### src/rtl/sorted_stream_reader_pkg.sv
// sorted_stream_reader_pkg: shared defaults, FSM encoding and order rule for the sorted stream reader
package sorted_stream_reader_pkg;
    localparam int DATA_W_DEF = 32;
    localparam int DEPTH_DEF  = 16;
    typedef enum logic [1:0] {
        S_IDLE   = 2'd0,
        S_STREAM = 2'd1,
        S_DONE   = 2'd2
    } state_t;
    function automatic logic order_bad(input logic ascending, input logic prev_gt, input logic prev_lt);
        return ascending ? prev_gt : prev_lt;
    endfunction
endpackage

### src/rtl/sorted_stream_reader_if.sv
// sorted_stream_reader_if: valid/ready stream port carrying one sorted word per beat
interface sorted_stream_reader_if
    import sorted_stream_reader_pkg::*;
#(
    parameter int DATA_W = DATA_W_DEF,
    parameter int IDX_W  = $clog2(DEPTH_DEF)
);
    logic [DATA_W-1:0] out_data;
    logic              out_valid;
    logic              out_ready;
    logic              out_last;
    logic [IDX_W-1:0]  out_idx;
    modport master(output out_data, out_valid, out_last, out_idx, input out_ready);
    modport slave(input out_data, out_valid, out_last, out_idx, output out_ready);
endinterface

### src/rtl/sorted_stream_reader_checker.sv
// sorted_stream_reader_checker: compares each accepted beat against the previous one, sticky error flag
module sorted_stream_reader_checker
    import sorted_stream_reader_pkg::*;
#(
    parameter int DATA_W    = DATA_W_DEF,
    parameter bit ASCENDING = 1'b1
) (
    input  logic              clk,
    input  logic              rst,
    input  logic              clr,
    input  logic              beat,
    input  logic              first,
    input  logic [DATA_W-1:0] data,
    output logic              err
);
    logic [DATA_W-1:0] prev;
    always_ff @(posedge clk) begin
        if (!rst || clr) begin
            prev <= '0;
            err  <= 1'b0;
        end else if (beat) begin
            prev <= data;
            err  <= err | (!first && order_bad(ASCENDING, prev > data, prev < data));
        end
    end
endmodule

### src/rtl/sorted_stream_reader.sv
// sorted_stream_reader: snapshots the sorter's parallel result and streams it out one word per beat
module sorted_stream_reader
    import sorted_stream_reader_pkg::*;
#(
    parameter int DATA_W    = DATA_W_DEF,
    parameter int DEPTH     = DEPTH_DEF,
    parameter bit ASCENDING = 1'b1,
    localparam int IDX_W    = $clog2(DEPTH)
) (
    input  logic                    clk,
    input  logic                    rst,
    input  logic                    en,
    input  logic [DEPTH*DATA_W-1:0] sorted_flat,
    input  logic                    snap_req,
    output logic                    busy,
    output logic                    done,
    output logic                    order_err,
    sorted_stream_reader_if.master  ob
);
    state_t            state, state_nx;
    logic [DATA_W-1:0] shadow [DEPTH];
    logic [IDX_W-1:0]  idx;
    logic              accept, beat, last;
    assign accept = (state == S_IDLE) && en && snap_req;
    assign last   = idx == IDX_W'(DEPTH - 1);
    assign beat   = ob.out_valid && ob.out_ready;
    always_ff @(posedge clk) begin
        if (!rst) begin
            state <= S_IDLE;
            idx   <= '0;
            for (int i = 0; i < DEPTH; i++) shadow[i] <= '0;
        end else begin
            state <= state_nx;
            if (accept)
                for (int i = 0; i < DEPTH; i++) shadow[i] <= sorted_flat[i*DATA_W +: DATA_W];
            // the last beat clears the index so it never wraps by overflow
            if (beat) idx <= last ? '0 : idx + 1'b1;
        end
    end
    always_comb begin
        state_nx     = state;
        ob.out_valid = state == S_STREAM;
        ob.out_data  = ob.out_valid ? shadow[idx] : '0;
        ob.out_last  = ob.out_valid && last;
        ob.out_idx   = idx;
        busy         = state != S_IDLE;
        done         = state == S_DONE;
        if (state == S_IDLE) state_nx = accept ? S_STREAM : S_IDLE;
        else if (state == S_STREAM) state_nx = (beat && last) ? S_DONE : S_STREAM;
        else state_nx = S_IDLE;
    end
    sorted_stream_reader_checker #(
        .DATA_W   (DATA_W),
        .ASCENDING(ASCENDING)
    ) u_checker (
        .clk  (clk),
        .rst  (rst),
        .clr  (accept),
        .beat (beat),
        .first(idx == '0),
        .data (ob.out_data),
        .err  (order_err)
    );
endmodule

### src/flat_wrapper.sv
// flat-port wrapper written by rule: the top's interface ports become plain ports
module sorted_stream_reader_flat import sorted_stream_reader_pkg::*;
#(
    parameter int DATA_W    = DATA_W_DEF,
    parameter int DEPTH     = DEPTH_DEF,
    parameter bit ASCENDING = 1'b1,
    localparam int IDX_W    = $clog2(DEPTH)
)
  (clk, rst, en, sorted_flat, snap_req, busy, done, order_err, ob_out_data, ob_out_valid, ob_out_last, ob_out_idx, ob_out_ready);
  sorted_stream_reader_if #(.DATA_W(DATA_W), .IDX_W(4)) ob_i ();
  input  logic clk;
  input  logic rst;
  input  logic en;
  input  logic [DEPTH*DATA_W-1:0] sorted_flat;
  input  logic snap_req;
  output logic busy;
  output logic done;
  output logic order_err;
  output wire logic [$bits(ob_i.out_data)-1:0] ob_out_data;
  output wire logic [$bits(ob_i.out_valid)-1:0] ob_out_valid;
  output wire logic [$bits(ob_i.out_last)-1:0] ob_out_last;
  output wire logic [$bits(ob_i.out_idx)-1:0] ob_out_idx;
  input wire logic [$bits(ob_i.out_ready)-1:0] ob_out_ready;
  assign ob_out_data = ob_i.out_data;
  assign ob_out_valid = ob_i.out_valid;
  assign ob_out_last = ob_i.out_last;
  assign ob_out_idx = ob_i.out_idx;
  assign ob_i.out_ready = ob_out_ready;
  sorted_stream_reader #(.DATA_W(DATA_W), .DEPTH(DEPTH), .ASCENDING(ASCENDING)) u_core (.clk(clk), .rst(rst), .en(en), .sorted_flat(sorted_flat), .snap_req(snap_req), .busy(busy), .done(done), .order_err(order_err), .ob(ob_i));
endmodule
### config.mk
export PLATFORM = asap7
export DESIGN_NAME = sorted_stream_reader_flat
export DESIGN_NICKNAME = d
export VERILOG_FILES = /design/src/rtl/sorted_stream_reader_pkg.sv /design/src/rtl/sorted_stream_reader_if.sv /design/src/rtl/sorted_stream_reader_checker.sv /design/src/rtl/sorted_stream_reader.sv /design/src/flat_wrapper.sv
export SDC_FILE = /design/constraint.sdc
export NUM_CORES = 1
export LEC_CHECK = 0
export ABC_AREA = 1
export BUFFER_PORTS_ARGS = -buffer_cell BUFx4_ASAP7_75t_R
export CORE_ASPECT_RATIO = 0.9
export CORE_MARGIN = 0.75
export CORE_UTILIZATION = 28
export CORNER = TC
export CTS_CLUSTER_DIAMETER = 30
export DETAILED_ROUTE_END_ITERATION = 16
export HOLD_SLACK_MARGIN = 15.0
export PLACE_DENSITY = 0.46
export SLEW_MARGIN = 20
export SYNTH_ARGS = -nofsm -noshare
export SYNTH_HDL_FRONTEND = slang
export SYNTH_HIERARCHICAL = 1
export SYNTH_MINIMUM_KEEP_SIZE = 0
export SYNTH_SLANG_ARGS = --single-unit
### constraint.sdc
# times in ps, capacitances in fF
create_clock -name clk -period 701 [get_ports clk]
set_input_delay 175.25 -clock clk [delete_from_list [all_inputs] [get_ports clk]]
set_output_delay 175.25 -clock clk [all_outputs]
set_load 0.5 [all_outputs]
==> summary.txt, run 1 <==
Status
  • Outcome: completed

Die
  • Die ar.: about 1500 um^2
  • Io pins: approximately 560
  • Width of the die: slightly above 40 um
  • Rows: approximately 130
  • Placeable Area: 1420 um^2
  • Initial core utilization: roughly 28%
  • Vert. Die Dim: about 37 um

Drt
  • Via Count: around 28000
  • Remaining DRCs: 0
  • Avg WL per Cell: 3.45 um
  • Detailed Route WL: roughly 13000 um
  • Drt first pass iters: 4
  • M4 WL post-DR: around 740 um
  • DR vias/cell: around 7.4
  • Routed M2 length: roughly 5700 um
  • DR WL M3: around 5900 um
  • DR iter-0 viols: approximately 320
  • Number of nets with antenna violations after routing: 0

Critical path
  • Critical path fanouts, max: between 50 and 60
  • Top delay family on crit path: buffers and inverters
  • Startpoint types: flop
  • Critical Path Most Common Cell: AOI21x1
  • Crit end category: primary output
  • Crit-path slowest cell: DFFHQNx3
  • Critical path class: flop to primary output
  • Worst path max stage delay: about 82 ps
  • CP Data Arrival Time: ~500 ps
  • WP buf/inv: 3
  • Data required, critical path: 526 ps
  • CP cell instances: BUFx3, BUFx6f, NOR2x1, OAI21x1, AOI21x1, NAND2x1, AOI21x1, BUFx4

Synthesis
  • Share of the synthesized area in the top cell type: 40.5%
  • Most common cell in the synthesized netlist: DFFHQNx1
  • Synthesized area: around 400 um^2
  • Syn Area/Cell: about 0.13 um^2
  • Sequential-to-total area share from yosys stat: between 40% and 50%
  • List of most frequent post-synthesis cells: 555 x DFFHQNx1, 546 x INVx1, 454 x AO22x2
  • Synth Register Bits: around 560
  • Top post-synthesis cells by area: DFFHQNx1 40%, AO22x2 17%, AOI21x1 12%, NAND2x1 7.1%, INVx1 6.0%
  • Synth unique cells: 40
  • Synth warnings: 34
  • Async set-reset flop share out of synthesis: 0%
  • Syn nets: approximately 3500
  • Mapped Cells: roughly 3000
  • Biggest area consumer among synthesized cells: DFFHQNx1
  • Ys flop type: DFFHQNx1

Power and ir drop
  • VDD IR max: between 0.0015 and 0.002 V
  • Pwr Density: about 4600 nW/um^2
  • Lkg Pwr: 457 nW

STA
  • Slew Viols, Final: 0
  • Peak Freq: ~1.5 GHz
  • Setup Skew: ~10 ps
  • Final min period: a little under 700 ps
  • Hold WS: around 54 ps
  • RSZ-0062 raised after global routing: no
  • Final critical-path setup slack: roughly 22 ps
  • Least-Margin Pin Slew: 229 ps
  • Final worst-path cycle share: approximately 97%
  • Number of setup violations in the final report: 0
  • Final hold vios: 0
  • Total negative slack: 0 ps
  • Slew headroom: about 28%

Place
  • Pre-CTS worst setup slack: approximately 80 ps
  • Placed cells: between 3000 and 4000
  • PortBufs: ~560
  • Routability cong.: ~0.56
  • HPWL after DPL: between 9000 and 10000 um

Cells and area
  • Area Growth Syn to Fin: 18.1%
  • Post-layout net count: between 3000 and 4000
  • Final std cells w/o fill: 3790
  • Inserted Diodes: 0
  • Share of post-route cells with drive strength above 1: 37.3%

Flow run
  • Max-cap violations: 0

CTS
  • Clock Sinks: approximately 560
  • CTS H-tree depth: 2
  • TritonCTS Buffers: 36
  • CTS tree: built
  • CTS max path bufs: 3
  • CTS Root Cell: BUFx8
  • Worst skew pair latency: approximately 97 ps
  • Clock-pin transition on the worst setup and hold timing paths: around 17 ps
  • Hold buffer count at cts: 0

Global route
  • Final global-route overflow total: 0
  • Largest net degree at the start of global routing: a little under 100
  • Vias in the first global route: 25224
  • Gr usage total: about a tenth
  • First-pass GRT wire length: 17900 um

Hold path
  • Worst min path class: flop to flop
## worst register-to-register path, stage delays in order, from the launching register on
cell and delay, ps:
DFFHQNx3 89, BUFx3 35, BUFx6f 24, AOI21x1 101
OAI21x1 22, AOI21x1 35, NAND2x1 21, AOI21x1 30
BUFx3 37, NOR2x2 14, NOR2x2 17, NAND2x2 12
NOR2x2 18, INVx3 12, NOR2x2 14, OAI21x1 14
NAND2x1 17, OAI21x1 13, AOI21x1 12
## state kept, by name (all words and copies together), names as in the netlist, named ones only
signal and cells:
u_core/ob.out_idx 4, u_core/u_checker/prev 32, u_core/state 2, u_core/shadow 512, u_core/u_checker/err 1
## cells by family after synthesis
group                      Yosys count  synth area share, %
buffers and inverters              782                 11.0
and+or+nand+nor                    501                 11.5
AOI/OAI and AO/OA                 1143                 36.3
DFF                                555                 40.5
adders and majority gates            5                0.164
xor gates and xnor gates            15                0.616
## through the flow
step           power, mW  instance area [um^2]  util [%]
6_report            2.17                   472      33.3
5_1_grt             2.23                   472      33.3
4_1_cts             2.19                   470      33.1
3_5_place_dp        1.42                   454      32.0
3_3_place_gp        1.42                   454      32.0
2_1_floorplan       1.30                   400         -
## report_power, final
group | switching (mW) | internal (mW) | total (mW)
logic | 0.170 | 0.175 | 0.345
registers | 0.0331 | 1.01 | 1.04
clock network | 0.365 | 0.423 | 0.789
total | 0.568 | 1.61 | 2.17
## layout by cell type, fill, tap and decap left out, types with 37 or more instances in the layout
cell	n
AOI21x1	395
AND2x2	37
OAI21x1	105
AO22x1	58
NAND2x1	324
DFFHQNx1	551
NOR2x1	90
AO21x1	73
BUFx4	557
AO22x2	454
INVx1	543
## worst paths after layout
check | from | to | slack (ps) | depth (start not counted)
max | flop | ob_out_data[26] | 22 | 8
min | u_core/u_checker/err$_SDFFE_PP0P_ | u_core/u_checker/err$_SDFFE_PP0P_ | 54 | 1
max reg2reg | flop | u_core/u_checker/err$_SDFFE_PP0P_ | 147 | 18
min reg2reg | u_core/u_checker/err$_SDFFE_PP0P_ | u_core/u_checker/err$_SDFFE_PP0P_ | 54 | 1
## final cells by class
class | count | area (um^2)
fill | 6626 | 946
multi-input combinational | 1664 | 194
sequential | 555 | 162
timing repair buffer | 628 | 66.7
inverter | 551 | 24.7
clock buffer | 55 | 14.1
tap | 331 | 9.65
clock inverter | 6 | 0.802
## routing by layer
| metal | vias up | track usage [%] | share of wire (%) |
|---|---|---|---|
| M6 | 0 | 0 | 0.0076 |
| M3 | 1216 | 18.7 | 45 |
| M2 | 15510 | 24.2 | 44 |
| M1 | 10811 | - | - |
| M4 | 448 | 2.52 | 5.6 |
| M5 | 2 | 3.16 | 5.3 |
| M7 | - | 0 | 0 |
## timing repair
| action | CTS | global route |
|---|---|---|
| pin swaps | 0 | 2 |
| endpoints found under the hold margin | 0 | 0 |
| setup endpoints to repair | 26 | 17 |
| setup buffers | 5 | 1 |
| gates resized for setup | 2 | 4 |
No activity file was read; power rests on OpenSTA's default activity.
==> run 2: changes to the inputs <==
PLACE_DENSITY = 0.55   (was 0.46)
==> summary.txt, run 2 (synthesized netlist as in run 1, its figures left out) <==
Status
  • Outcome: completed

Critical path
  • CP Data Arrival Time: between 500 and 600 ps
  • Worst path depth: 9
  • Critical Path Most Common Cell: NAND2x1
  • Critical path class: flop to primary output
  • R2R Setup Slk: between 150 and 200 ps
  • Worst reg2reg path depth: 18
  • Startpoint types: flop
  • Data required, critical path: 526 ps
  • CP cell instances: BUFx3, INVx8, BUFx24, NAND2x1, AOI21x1, NAND2x1, NAND2x1, AOI21x1, BUFx4
  • Worst path max stage delay: between 70 and 80 ps
  • Critical path fanouts, max: slightly above 70
  • Crit end category: primary output
  • WP buf/inv: 4
  • Top delay family on crit path: buffers and inverters
  • Crit-path slowest cell: DFFHQNx3

Die
  • Vert. Die Dim: 37.4 um
  • Initial core utilization: between 20% and 30%
  • Die ar.: 1540 um^2
  • Width of the die: 41.3 um
  • Rows: 132
  • Io pins: between 500 and 600
  • Placeable Area: around 1400 um^2

STA
  • Setup Skew: approximately 12 ps
  • Peak Freq: around 1.5 GHz
  • Final min period: around 690 ps
  • Slew headroom: approximately 24%
  • Total negative slack: 0 ps
  • Number of setup violations in the final report: 0
  • Least-Margin Pin Slew: roughly 240 ps
  • Final worst-path cycle share: 98.3%
  • Final hold vios: 0
  • Slew Viols, Final: 0

CTS
  • TritonCTS Buffers: 35
  • Clock Sinks: between 500 and 600
  • CTS max path bufs: 3
  • CTS tree: built
  • Worst skew pair latency: about 100 ps
  • Clock-pin transition on the worst setup and hold timing paths: 16 ps
  • Hold buffer count at cts: 0
  • CTS Root Cell: BUFx8
  • CTS H-tree depth: 2

Place
  • Placed cells: about 3700
  • PortBufs: roughly 560
  • HPWL after DPL: about 9200 um
  • Routability cong.: approximately 0.56

Drt
  • DR vias/cell: between 7 and 8
  • M4 WL post-DR: between 800 and 900 um
  • Routed M2 length: 5320 um
  • DR iter-0 viols: ~460
  • Via Count: between 20000 and 30000
  • Drt first pass iters: 4
  • Avg WL per Cell: 3.29 um
  • Remaining DRCs: 0
  • Number of nets with antenna violations after routing: 0
  • Detailed Route WL: around 12000 um
  • DR WL M3: ~5300 um

Cells and area
  • Max reg flops: ~510
  • Most frequent cells in the layout: 557 x BUFx4, 551 x DFFHQNx1, 543 x INVx1
  • Commonest non-fill, non-tap cell in the layout: BUFx4
  • Post-layout net count: a little under 4000
  • Inserted Diodes: 0
  • Area Growth Syn to Fin: 17.7%
  • Final std cells w/o fill: 3776
  • Largest Register: u_core/shadow
  • Share of post-route cells with drive strength above 1: 37.2%

Global route
  • Final global-route overflow total: 0
  • Largest net degree at the start of global routing: 87
  • Vias in the first global route: 25705
  • Gr usage total: a little under a tenth
  • First-pass GRT wire length: ~17000 um

Power and ir drop
  • Pwr Density: about 4600 nW/um^2
  • VDD IR max: ~0.0021 V
  • Lkg Pwr: ~450 nW

Hold path
  • Worst min path class: flop to flop
  • Hold Crit Depth: 1

Flow run
  • Max-cap violations: 0
run 2: cell count changes in the layout (fill, tap and decap cells not counted), moves of 3 or more:
cell / change
BUFx24: +3
BUFx3: -10
INVx3: +5
NAND2x1: -6
BUFx10: -6
NAND2x2: +6
INVx8: +4
run 2: through the flow:
step / hold WS [ps] / area (um^2) / util [%] / power (mW) / setup slack, ps
2_1_floorplan: 51.5 / 400 / - / 1.30 / 290
3_3_place_gp: 54.0 / 453 / 32.0 / 1.41 / 150
3_5_place_dp: 56.3 / 453 / 32.0 / 1.41 / 124
4_1_cts: 56.3 / 468 / 33.0 / 2.17 / 10.8
5_1_grt: 58.1 / 471 / 33.2 / 2.21 / -15.8
6_report: 55.7 / 471 / 33.2 / 2.16 / 12.0
run 2: worst paths after layout:
check | start | end
setup / recovery | flop | ob_out_data[31]
hold / removal | u_core/u_checker/err$_SDFFE_PP0P_ | u_core/u_checker/err$_SDFFE_PP0P_
setup reg to reg | flop | u_core/u_checker/err$_SDFFE_PP0P_
hold reg to reg | u_core/u_checker/err$_SDFFE_PP0P_ | u_core/u_checker/err$_SDFFE_PP0P_
run 2: layout make-up:
class                   instances  area [um^2]
multi-input cells            1664          195
clock inverters                13         1.49
clock buffers                  48         13.2
fillers                      6566          948
inverters                     551         24.4
repair buffers                614         65.3
well taps                     331         9.65
flip-flops and latches        555          162
run 2: where the power goes:
| part | leakage [nW] | internal, mW | switching (mW) |
|---|---|---|---|
| Combinational | 308 | 0.174 | 0.167 |
| Clock | 22.2 | 0.408 | 0.370 |
| Sequential | 124 | 1.01 | 0.0330 |
run 2: per-layer routing:
layer / up-vias / GRT usage (%)
M3: 1327 / 16.8
M4: 482 / 2.65
M6: 2 / 0
M7: - / 0
M5: 2 / 4.39
M2: 15218 / 22.6
M1: 10784 / -
run 2: timing repair:
action / 4_1_cts / 5_1_grt
setup buffers: 0 / 3
gates resized for setup: 0 / 8
setup endpoints to repair: 0 / 17
